File: src/rtl/assert_pkg.sv
// rtl/assert_pkg.sv - shared types and helpers for the assertion message gate and pli stop logic
package assert_pkg;

    typedef enum logic [1:0] {
        WAIT_RST = 2'd0,
        HOLD     = 2'd1,
        ARMED    = 2'd2,
        HALT     = 2'd3
    } gate_state_e;

    // Widest source vector / counter the helpers handle.
    localparam int MAX_W = 32;

    function automatic logic [5:0] popcount(input logic [MAX_W-1:0] vec);
        logic [5:0] n;
        n = '0;
        for (int i = 0; i < MAX_W; i++) begin
            n = n + {5'd0, vec[i]};
        end
        return n;
    endfunction

    // Add with one guard bit, clamping to all-ones of a `width`-bit counter.
    function automatic logic [MAX_W-1:0] sat_add(input logic [MAX_W-1:0] cnt,
                                                 input logic [MAX_W-1:0] inc,
                                                 input int unsigned      width);
        logic [MAX_W:0] sum;
        logic [MAX_W:0] max_val;
        sum     = {1'b0, cnt} + {1'b0, inc};
        max_val = (33'd1 << width) - 33'd1;
        if (sum > max_val) begin
            return max_val[MAX_W-1:0];
        end
        return sum[MAX_W-1:0];
    endfunction

endpackage

File: src/rtl/sat_counter.sv
// rtl/sat_counter.sv - saturating counter advanced by the popcount of a pulse vector
// Ports:
//   clk, reset_l      clock and synchronous active-low reset
//   inc_vec [NSRC]    pulses; each set bit adds one
//   en                count enable (pulses ignored when low)
//   clr               zero the count next cycle; wins over en
//   count  [CNT_W]    registered count
//   count_next [CNT_W] value count takes at the next edge
module sat_counter
    import assert_pkg::*;
#(
    parameter int CNT_W = 16,
    parameter int NSRC  = 4
) (
    input  logic             clk,
    input  logic             reset_l,
    input  logic [NSRC-1:0]  inc_vec,
    input  logic             en,
    input  logic             clr,
    output logic [CNT_W-1:0] count,
    output logic [CNT_W-1:0] count_next
);

    logic [MAX_W-1:0] vec_ext;
    logic [MAX_W-1:0] cnt_ext;
    logic [MAX_W-1:0] inc_ext;
    logic [CNT_W-1:0] sum;

    always_comb begin
        vec_ext              = '0;
        vec_ext[NSRC-1:0]    = inc_vec;
        cnt_ext              = '0;
        cnt_ext[CNT_W-1:0]   = count;
        inc_ext              = '0;
        inc_ext[5:0]         = popcount(vec_ext);
        sum                  = CNT_W'(sat_add(cnt_ext, inc_ext, CNT_W));
        if (clr) begin
            count_next = '0;
        end else if (en) begin
            count_next = sum;
        end else begin
            count_next = count;
        end
    end

    always_ff @(posedge clk) begin
        if (!reset_l) begin
            count <= '0;
        end else begin
            count <= count_next;
        end
    end

endmodule

File: src/rtl/assert_msg_gate.sv
// rtl/assert_msg_gate.sv - qualifies assertion pulses against design reset and counts them
// Ports:
//   clk, reset_l        clock and synchronous active-low block reset
//   dut_reset_l         design reset level (low = design in reset)
//   err_vld, warn_vld   per-source one-cycle error / warning pulses
//   clear               zero counts and sticky mask, leave HALT
//   message_on          checking enabled (ARMED or HALT)
//   errors, warnings    saturating qualified counts
//   err_src             sticky mask of sources that logged an error
//   stop_req            stop request while in HALT
module assert_msg_gate
    import assert_pkg::*;
#(
    parameter int NSRC       = 4,
    parameter int HOLDOFF    = 16,
    parameter int CNT_W      = 16,
    parameter int WARN_LIMIT = 0
) (
    input  logic             clk,
    input  logic             reset_l,
    input  logic             dut_reset_l,
    input  logic [NSRC-1:0]  err_vld,
    input  logic [NSRC-1:0]  warn_vld,
    input  logic             clear,
    output logic             message_on,
    output logic [CNT_W-1:0] errors,
    output logic [CNT_W-1:0] warnings,
    output logic [NSRC-1:0]  err_src,
    output logic             stop_req
);

    localparam logic [15:0] HOLD_LAST = 16'(HOLDOFF - 1);

    gate_state_e      state, state_next;
    logic [15:0]      hold_cnt, hold_cnt_next;
    logic             counting;
    logic [CNT_W-1:0] errors_next, warnings_next;
    logic [31:0]      warn_ext;
    logic             warn_hit;

    assign counting = (state == ARMED) || (state == HALT);

    sat_counter #(.CNT_W(CNT_W), .NSRC(NSRC)) u_err_cnt (
        .clk        (clk),
        .reset_l    (reset_l),
        .inc_vec    (err_vld),
        .en         (counting),
        .clr        (clear),
        .count      (errors),
        .count_next (errors_next)
    );

    sat_counter #(.CNT_W(CNT_W), .NSRC(NSRC)) u_warn_cnt (
        .clk        (clk),
        .reset_l    (reset_l),
        .inc_vec    (warn_vld),
        .en         (counting),
        .clr        (clear),
        .count      (warnings),
        .count_next (warnings_next)
    );

    // Halt decisions look at the post-update counts so stop_req rises on
    // the same edge that makes the count cross the threshold.
    always_comb begin
        warn_ext              = '0;
        warn_ext[CNT_W-1:0]   = warnings_next;
        warn_hit              = (WARN_LIMIT != 0) && (warn_ext >= 32'(WARN_LIMIT));
    end

    always_comb begin
        state_next    = state;
        hold_cnt_next = hold_cnt;
        case (state)
            WAIT_RST: begin
                hold_cnt_next = '0;
                if (dut_reset_l) begin
                    state_next = (HOLDOFF == 0) ? ARMED : HOLD;
                end
            end
            HOLD: begin
                if (!dut_reset_l) begin
                    state_next    = WAIT_RST;
                    hold_cnt_next = '0;
                end else if (hold_cnt == HOLD_LAST) begin
                    state_next    = ARMED;
                    hold_cnt_next = '0;
                end else begin
                    hold_cnt_next = hold_cnt + 16'd1;
                end
            end
            ARMED: begin
                if (!dut_reset_l) begin
                    state_next = WAIT_RST;
                end else if ((errors_next != '0) || warn_hit) begin
                    state_next = HALT;
                end
            end
            HALT: begin
                if (!dut_reset_l) begin
                    state_next = WAIT_RST;
                end else if (clear) begin
                    state_next = ARMED;
                end
            end
            default: begin
                state_next    = WAIT_RST;
                hold_cnt_next = '0;
            end
        endcase
    end

    always_ff @(posedge clk) begin
        if (!reset_l) begin
            state      <= WAIT_RST;
            hold_cnt   <= '0;
            err_src    <= '0;
            message_on <= 1'b0;
            stop_req   <= 1'b0;
        end else begin
            state      <= state_next;
            hold_cnt   <= hold_cnt_next;
            message_on <= (state_next == ARMED) || (state_next == HALT);
            stop_req   <= (state_next == HALT);
            if (clear) begin
                err_src <= '0;
            end else if (counting) begin
                err_src <= err_src | err_vld;
            end
        end
    end

endmodule

File: config.mk
export PLATFORM = ihp-sg13g2
export DESIGN_NAME = assert_msg_gate
export DESIGN_NICKNAME = d
export VERILOG_FILES = /design/src/rtl/assert_pkg.sv /design/src/rtl/sat_counter.sv /design/src/rtl/assert_msg_gate.sv
export SDC_FILE = /design/constraint.sdc
export NUM_CORES = 1
export LEC_CHECK = 0
export BUFFER_PORTS_ARGS = -buffer_cell sg13g2_buf_2
export CAP_MARGIN = 20
export CORE_UTILIZATION = 55
export DETAILED_ROUTE_END_ITERATION = 8
export GPL_ROUTABILITY_DRIVEN = 0
export PLACE_DENSITY = 0.76
export SYNTH_ARGS = -nofsm -noshare
export SYNTH_HDL_FRONTEND = slang
export SYNTH_HIERARCHICAL = 1
export SYNTH_SLANG_ARGS = --single-unit
export TNS_END_PERCENT = 10
File: constraint.sdc
create_clock -name clk -period 3.5 [get_ports clk]
set_input_delay 0.7 -clock clk [delete_from_list [all_inputs] [get_ports clk]]
set_output_delay 0.7 -clock clk [all_outputs]
set_load 0.02 [all_outputs]
==> results.ini, run 1 <==
[outcome]
outcome = completed

[timing]
fin_tns_setup_ns = 0
setup-violations-final = 0
max_freq_ghz = 0.4344
final_hold_viol_count = 0
worst_slew_pin_slew_ns = 0.4050
fin_crit_sh = 0.6577
rsz0062_at_grt = no
finalCriticalPeriod_ns = 2.302
drv_fanout = 0
slew_headroom = 0.8385
clock_skew_ns = 0.003229
finalMaxSlewViolations = 0

[cts]
post-cts-setup-buffers = 0
cts_root_buf = buf_4
clock-sinks = 55
htree_levels = 3
clk_path_buf_depth = 2
cts_buffers = 9
cts_resized = 0
path_clk_slew_ns = 0.05
tritoncts = built
clkLatencyLatePin_ns = 0.24
ctsHoldBuffers = 0

[drt]
wl_um = 11790
drc = 0
drt-initial-drc-count = 250
ant_nets = 0
route.vias.total = 3465
first_pass_iters = 5
wl_per_cell_um = 21.48
viasPerCell = 6.311

[cells_and_area]
layout-drive-gt1-share = 0.1111
final_nets = 562
area_growth_pct = 12.98
design_area_mm2 = 0.007359
num_antenna_cells = 0

[die]
row_count = 28
start_util = 0.5673
ios = 50
die_area_mm2 = 0.02069
n_tap_cell = 0
die_x_um = 143.8
fp.coreArea_mm2 = 0.01148
dieHeight_um = 143.8

[global_route]
grt_first_pass_wirelength_um = 19610
grt_pass1_vias = 3332
grt_remaining_overflow = 0
antenna_found_initial = 0
grt_usage = 0.08060
grt_max_degree = 9

[pwr]
power_leakage_nw = 280.3
power_density_mw_per_mm2 = 152.5
peakVddDrop_mv = 1.295

[placement]
place_area_mm2 = 0.007223
port_buffers = 49
dpl.hpwl_um = 9271

[worst_setup_path]
worstSetupStartpointType = input pin
cp_max_fo = 8
r2r_start = u_err_cnt/count[1]
crit_arrival_ns = 2.42
crit_required_ns = 3.62
crit_type = in -> reg
critical_path.endpoint_type = flip-flop
crit_path_start = err_vld[1]

[synth]
synth_warnings = 5
syn_avg_cell_area_um2 = 14.77
synth_area_mm2 = 0.006514
syn_inst = 441

[hold_path]
min_path_type = reg -> reg
worstHoldStart = err_src[3]

[job]
cap_violations = 0

## layer usage
metal   wire length, um  GRT usage  vias up
Metal5                0          0        -
Metal1                -          -     1792
Metal3             5263     0.1237      111
Metal2             6088     0.2054     1562
Metal4              439   0.002941        0
## worst max-delay path: stages
cell      delay (ns)
buf_2           0.09
a21o_1          0.12
a221oi_1        0.12
nor4_2          0.28
buf_1           0.21
buf_1           0.17
and3_1          0.16
nor3_1          0.04
nor4_1          0.14
nand4_1         0.16
o21ai_1         0.16
o21ai_1         0.06
## layout make-up
type | instances | area, um^2
clock buffers | 9 | 130.6
inverters | 21 | 114.3
repair buffers | 66 | 567.9
multi-input cells | 342 | 3447
tie cells | 55 | 399.2
fillers | 625 | 4122
clock inverters | 1 | 5.443
flip-flops and latches | 55 | 2694
## report_power, final
part	switching (mW)	internal [mW]
Combinational	0.0335	0.0166
Sequential	0.000737	0.847
Clock	0.129	0.0957
Total	0.163	0.959
## path summary, 6_finish.rpt
check                     to  slack, ns  cells past startpoint
hold reg to reg   err_src[3]       0.29                      2
hold / removal    err_src[3]       0.29                      2
setup reg to reg    state[0]       1.40                     12
setup / recovery    state[0]       1.20                     12
## stage by stage
step	utilization	worst slack, ns	total power, mW	hold WS (ns)	std cells
global route	0.6410	1.044	1.162	0.3164	549
floorplan	-	1.393	0.8926	0.2909	493
global placement	0.6291	1.057	0.9081	0.2781	539
detailed placement	0.6291	0.9793	0.9092	0.2818	539
finish	0.6410	1.198	1.122	0.2916	549
CTS	0.6410	1.235	1.134	0.2948	549
## placed cells by master, fill, tap and decap left out, types with 17 or more instances in the layout
cell type and n:
nor3_1 48, nand2_1 24, tiehi 55, o21ai_1 18
dfrbpq_1 55, buf_1 17, nor2_1 43, buf_2 49
inv_1 22, a21oi_1 43, and2_1 29, and4_1 20
## registers in the layout (all words and copies together), names as in the netlist
register          flops
stop_req              1
err_src               4
u_err_cnt/count      16
u_warn_cnt/count     16
hold_cnt             16
message_on            1
state                 1
(Power assumes the default switching activity.)
==> inputs of run 2 (changes only) <==
clock period = 2.3 ns   (was 3.5 ns; I/O delays follow)
==> results.ini, run 2 (synthesis results as in run 1) <==
[cells_and_area]
largest_registers = hold_cnt x16, u_err_cnt/count x16, u_warn_cnt/count x16  ; unchanged
post-route-util = 0.6438  ; was 0.6410
final_nets = 566  ; was 562
layout-drive-gt1-share = 0.1139  ; was 0.1111
final_cells = 553  ; was 549
num_antenna_cells = 0  ; unchanged
area_growth_pct = 13.48  ; was 12.98%
layout_common_cells = dfrbpq_1 (55), tiehi (55), buf_2 (51), nor3_1 (48)  ; was dfrbpq_1 (55), tiehi (55), buf_2 (49), nor3_1 (48)

[outcome]
outcome = completed  ; unchanged

[drt]
ant_nets = 0  ; unchanged
drc = 0  ; unchanged
viasPerCell = 6.241  ; was 6.311
wl_um = 11930  ; was 11790 um
route.vias.total = 3451  ; was 3465
wl_per_cell_um = 21.58  ; was 21.48 um
drt-initial-drc-count = 239  ; was 250
first_pass_iters = 4  ; was 5

[timing]
drv_fanout = 0  ; unchanged
finalMaxSlewViolations = 0  ; unchanged
slew_headroom = 0.8359  ; was 0.8385
final_hold_viol_count = 0  ; unchanged
worst_slew_pin_slew_ns = 0.4115  ; was 0.4050 ns
layout_setup_ws_ns = 0.3754  ; was 1.198 ns
fin_tns_setup_ns = 0  ; unchanged
fin_crit_sh = 0.8368
rsz0062_at_grt = no  ; unchanged
fin_hold_ws_ns = 0.2899  ; was 0.2916 ns
finalCriticalPeriod_ns = 1.925
setup-violations-final = 0  ; unchanged
clock_skew_ns = 0.01174  ; was 0.003229 ns
max_freq_ghz = 0.5196

[worst_setup_path]
worstPathCellList = buf_2 > a21o_1 > a221oi_1 > nor4_2 > buf_2 > and4_1 > nor3_1 > nor4_1 > nand4_1 > o21ai_1 > o21ai_1  ; was buf_2 > a21o_1 > a221oi_1 > nor4_2 > buf_1 > buf_1 > and3_1 > nor3_1 > nor4_1 > nand4_1 > o21ai_1 > o21ai_1
worstSetupEndpoint = state[0]  ; unchanged
reg2reg_slack_ns = 0.39  ; was 1.40 ns
crit_required_ns = 2.43  ; was 3.62 ns
crit_arrival_ns = 2.05  ; was 2.42 ns
crit_type = in -> reg  ; unchanged
cpMaxStageDelayCell = nor4_2  ; unchanged
cp_top_family = simple AND/OR/NAND/NOR gates  ; unchanged
critical_path.endpoint_type = flip-flop  ; unchanged
crit_buf_inv = 2  ; was 3
cp.depth = 11  ; was 12
r2r_start = u_err_cnt/count[4]  ; was u_err_cnt/count[1]
cp_max_fo = 8  ; unchanged
crit_path_start = err_vld[1]  ; unchanged
r2r_end = state[0]  ; unchanged
worstSetupStartpointType = input pin  ; unchanged
reg2regPathDepth = 8  ; was 12
max_stage_delay_ns = 0.31  ; was 0.28 ns

[die]
fp.coreArea_mm2 = 0.01148  ; unchanged
start_util = 0.5673  ; unchanged
ios = 50  ; unchanged
dieHeight_um = 143.8  ; unchanged
row_count = 28  ; unchanged
die_area_mm2 = 0.02069  ; unchanged
die_x_um = 143.8  ; unchanged
n_tap_cell = 0  ; unchanged

[placement]
dpl.hpwl_um = 9339  ; was 9271 um
port_buffers = 49  ; unchanged
dp_worst_setup_slack_ns = 0.1385  ; was 0.9793 ns
dp.cells = 543  ; was 539

[cts]
path_clk_slew_ns = 0.06  ; was 0.05 ns
tritoncts = built  ; unchanged
clk_path_buf_depth = 2  ; unchanged
cts_resized = 0  ; unchanged
cts_buffers = 9  ; unchanged
post-cts-setup-buffers = 0  ; unchanged
htree_levels = 3  ; unchanged
cts_root_buf = buf_4  ; unchanged
ctsHoldBuffers = 0  ; unchanged
clkLatencyLatePin_ns = 0.24  ; about the same
clock-sinks = 55  ; unchanged

[pwr]
power_density_mw_per_mm2 = 232.7  ; was 152.5 mW/mm^2
power_leakage_nw = 282.5  ; was 280.3 nW
peakVddDrop_mv = 2.003  ; was 1.295 mV

[global_route]
grt_pass1_vias = 3293  ; was 3332
grt_max_degree = 9  ; unchanged
grt_usage = 0.08025  ; was 0.08060
grt_first_pass_wirelength_um = 19520  ; was 19610 um
grt_remaining_overflow = 0  ; unchanged
antenna_found_initial = 0  ; unchanged

[hold_path]
min_path_type = reg -> reg  ; unchanged

[job]
cap_violations = 0  ; unchanged

-- run 2: cell types whose count changed in the layout (fill, tap and decap cells not counted) --
cell / delta
buf_2: +2
buf_1: +2
-- run 2: where the power goes --
part | switching [mW] | internal (mW) | total (mW)
clock network | 0.208 | 0.146 | 0.354
logic | 0.0511 | 0.0257 | 0.0768
registers | 0.00116 | 1.29 | 1.29
total | 0.260 | 1.46 | 1.72
-- run 2: how the worst min path moves through the flow --
stage / cells past startpoint / startpoint / to
after floorplan: 2 / hold_cnt[15] / hold_cnt[15]
after detailed placement: 2 / err_src[0] / err_src[0]
after global placement: 2 / err_src[3] / err_src[3]
after global routing: 2 / u_warn_cnt/count[3] / u_warn_cnt/count[3]
final: 2 / err_src[0] / err_src[0]
after CTS: 2 / err_src[0] / err_src[0]
-- run 2: stage by stage --
| step | cell area [um^2] | total power, mW |
|---|---|---|
| floorplan | 6891 | 1.358 |
| global placement | 7256 | 1.382 |
| detailed placement | 7256 | 1.383 |
| CTS | 7392 | 1.730 |
| global route | 7392 | 1.774 |
| finish | 7392 | 1.720 |
-- run 2: cell type report --
| cell class | count | area, um^2 |
|---|---|---|
| multi-input cells | 342 | 3447 |
| clock buffers | 9 | 130.6 |
| flip-flops and latches | 55 | 2694 |
| tie cells | 55 | 399.2 |
| fillers | 606 | 4090 |
| clock inverters | 1 | 5.443 |
| repair buffers | 70 | 600.6 |
| inverters | 21 | 114.3 |
-- run 2: worst register-to-register path, stage delays in order, from the launching register on --
cell,delay [ns]
dfrbpq_1,0.26
and4_1,0.24
nand4_1,0.37
nor4_1,0.28
nor3_1,0.08
nor4_1,0.21
nand4_1,0.15
o21ai_1,0.15
o21ai_1,0.07
-- run 2: routing by layer --
layer / GRT usage / vias up / wire length (um)
Metal1: - / 1804 / -
Metal2: 0.2101 / 1534 / 6301
Metal3: 0.1211 / 113 / 5191
Metal4: 0 / 0 / 439
Metal5: 0 / - / 0
==> inputs of run 3 (changes only) <==
CORE_UTILIZATION = 53   (was 55)
PLACE_DENSITY = 0.77   (was 0.76)
clock period = 1.6 ns   (was 2.3 ns; I/O delays follow)
==> results.ini, run 3 (synthesis results as in run 1) <==
[worst_setup_path]
cpMaxStageDelayCell = or4_1  ; was nor4_2
crit_type = reg -> reg  ; was in -> reg
r2r_start = u_err_cnt/count[1]  ; was u_err_cnt/count[4]
reg2regPathDepth = 11  ; was 8
worstPathCellList = a21o_1 > a221oi_1 > buf_1 > or4_1 > buf_4 > nor4_2 > nor3_1 > nor4_2 > nand4_1 > o21ai_1 > o21ai_1  ; was buf_2 > a21o_1 > a221oi_1 > nor4_2 > buf_2 > and4_1 > nor3_1 > nor4_1 > nand4_1 > o21ai_1 > o21ai_1
cp_max_fo = 4  ; was 8
r2r_end = state[0]  ; unchanged
worstSetupStartpointType = flip-flop  ; was input pin
cp_top_family = simple AND/OR/NAND/NOR gates  ; unchanged
cp.depth = 11  ; unchanged
critical_path.endpoint_type = flip-flop  ; unchanged
crit_arrival_ns = 1.84  ; was 2.05 ns
crit_required_ns = 1.71  ; was 2.43 ns
reg2reg_slack_ns = -0.13  ; was 0.39 ns
crit_buf_inv = 2  ; unchanged
max_stage_delay_ns = 0.23  ; was 0.31 ns

[cts]
cts_buffers = 9  ; unchanged
ctsHoldBuffers = 0  ; unchanged
tritoncts = built  ; unchanged
clkLatencyLatePin_ns = 0.23  ; was 0.24 ns
clk_path_buf_depth = 2  ; unchanged
path_clk_slew_ns = 0.05  ; was 0.06 ns
clock-sinks = 55  ; unchanged
cts_root_buf = buf_4  ; unchanged
htree_levels = 3  ; unchanged

[timing]
finalCriticalPeriod_ns = 1.732
finalMaxSlewViolations = 0  ; unchanged
final_hold_viol_count = 0  ; unchanged
rsz0062_at_grt = yes  ; was no
max_freq_ghz = 0.5773
drv_fanout = 0  ; unchanged
worst_slew_pin_slew_ns = 0.3126  ; was 0.4115 ns
setup-violations-final = 2  ; was 0
fin_tns_setup_ns = -0.2535  ; was 0 ns
layout_setup_ws_ns = -0.1323  ; was 0.3754 ns
fin_crit_sh = 1.083
slew_headroom = 0.8753  ; was 0.8359
clock_skew_ns = 0.006500  ; was 0.01174 ns

[cells_and_area]
num_antenna_cells = 0  ; unchanged
regArea_mm2 = 0.002698  ; was 0.002694 mm^2
largest_registers = hold_cnt x16, u_err_cnt/count x16, u_warn_cnt/count x16  ; unchanged
layout_commonest_cell = buf_1
design_area_mm2 = 0.007985  ; was 0.007392 mm^2
area_growth_pct = 22.59  ; was 13.48%
layout_common_cells = buf_1 (72), tiehi (55), buf_2 (54), dfrbpq_1 (53), nor3_1 (44)  ; was dfrbpq_1 (55), tiehi (55), buf_2 (51), nor3_1 (48)
final_nets = 626  ; was 566
post-route-util = 0.6834  ; was 0.6438
layout-drive-gt1-share = 0.1370  ; was 0.1139
multi_input_area_mm2 = 0.003549  ; was 0.003447 mm^2
n_fill_cell = 614  ; was 606

[drt]
metal3_length_um = 5342  ; was 5191 um
route.vias.total = 3693  ; was 3451
wl_per_cell_um = 21.12  ; was 21.58 um
drc = 0  ; unchanged
drt-initial-drc-count = 376  ; was 239
metal4_length_um = 592  ; was 439 um
wl_um = 12950  ; was 11930 um
first_pass_iters = 4  ; unchanged
drt-metal2-wl_um = 7012  ; was 6301 um
ant_nets = 0  ; unchanged
viasPerCell = 6.024  ; was 6.241

[placement]
dpl.hpwl_um = 10250  ; was 9339 um
port_buffers = 49  ; unchanged
dp_worst_setup_slack_ns = -0.2827  ; was 0.1385 ns
place_area_mm2 = 0.007689  ; was 0.007256 mm^2

[die]
n_tap_cell = 0  ; unchanged
dieHeight_um = 145.9  ; was 143.8 um
die_area_mm2 = 0.02128  ; was 0.02069 mm^2
ios = 50  ; unchanged
fp.coreArea_mm2 = 0.01168  ; was 0.01148 mm^2
die_x_um = 145.9  ; was 143.8 um
start_util = 0.5575  ; was 0.5673
row_count = 28  ; unchanged

[global_route]
grt_use_metal3 = 0.1182  ; was 0.1211
grt_remaining_overflow = 0  ; unchanged
grt_util_metal4 = 0.0002165  ; was 0
use_metal2 = 0.2216  ; was 0.2101
grt_max_degree = 9  ; unchanged
grt_first_pass_wirelength_um = 21210  ; was 19520 um
grt_usage = 0.08179  ; was 0.08025
antenna_found_initial = 0  ; unchanged
grt_pass1_vias = 3613  ; was 3293
grt.busiest_layer = Metal2  ; unchanged

[hold_path]
holdPathStages = 2  ; unchanged
hold-path-endpoint = err_src[3]  ; was err_src[0]
min_path_type = reg -> reg  ; unchanged
worstHoldStart = err_src[3]  ; was err_src[0]

[pwr]
power_density_mw_per_mm2 = 309.1  ; was 232.7 mW/mm^2
peakVddDrop_mv = 5.817  ; was 2.003 mV
power_leakage_nw = 257.9  ; was 282.5 nW
finalPower_mw = 2.468  ; was 1.720 mW

[job]
cap_violations = 0  ; unchanged

[outcome]
outcome = complete, but fails checks  ; was completed
violations = setup timing

==> run 3: area by class of cell <==
cell class / count / area share
clock buffers: 9 / 0.01636
clock inverters: 1 / 0.0006817
inverters: 21 / 0.01431
multi-input cells: 342 / 0.4444
flip-flops and latches: 55 / 0.3379
tie cells: 55 / 0.04999
repair buffers: 130 / 0.1363
==> run 3: per-layer routing <==
layer	part of all wire	up-vias
Metal1	-	1921
Metal2	0.54	1646
Metal3	0.41	126
Metal4	0.046	0
Metal5	0	-
==> run 3: how the worst max path moves through the flow <==
stage                             startpoint       end
after floorplan                   err_vld[3]  state[0]
after global placement            err_vld[3]  state[0]
after detailed placement          err_vld[3]  state[0]
after CTS                 u_err_cnt/count[1]  state[0]
after global routing      u_err_cnt/count[1]  state[0]
final                     u_err_cnt/count[1]  state[0]
==> run 3: per-stage QoR <==
| stage | instances | hold WS [ns] |
|---|---|---|
| floorplan | 493 | 0.2909 |
| global placement | 599 | 0.2823 |
| detailed placement | 599 | 0.2816 |
| CTS | 612 | 0.2953 |
| global route | 613 | 0.3046 |
| finish | 613 | 0.2895 |
==> run 3: repair_timing <==
item | CTS | global route
pin swaps | 8 | 17
endpoints found under the setup margin | 2 | 2
endpoints found under the hold margin | 0 | 0
setup buffers | 3 | 1
resized for setup | 4 | 12
==> run 3: power breakdown <==
part           internal [mW]  switching (mW)  total, mW
Combinational         0.0418          0.0776      0.119
Clock                  0.210           0.284      0.494
Sequential              1.85         0.00202       1.85
==> run 3: worst min-delay path: cells and delay by family, from the launching register on <==
family          cells  cell delay [ns]
flops               1             0.19
compound gates      1             0.04
simple gates        1             0.03
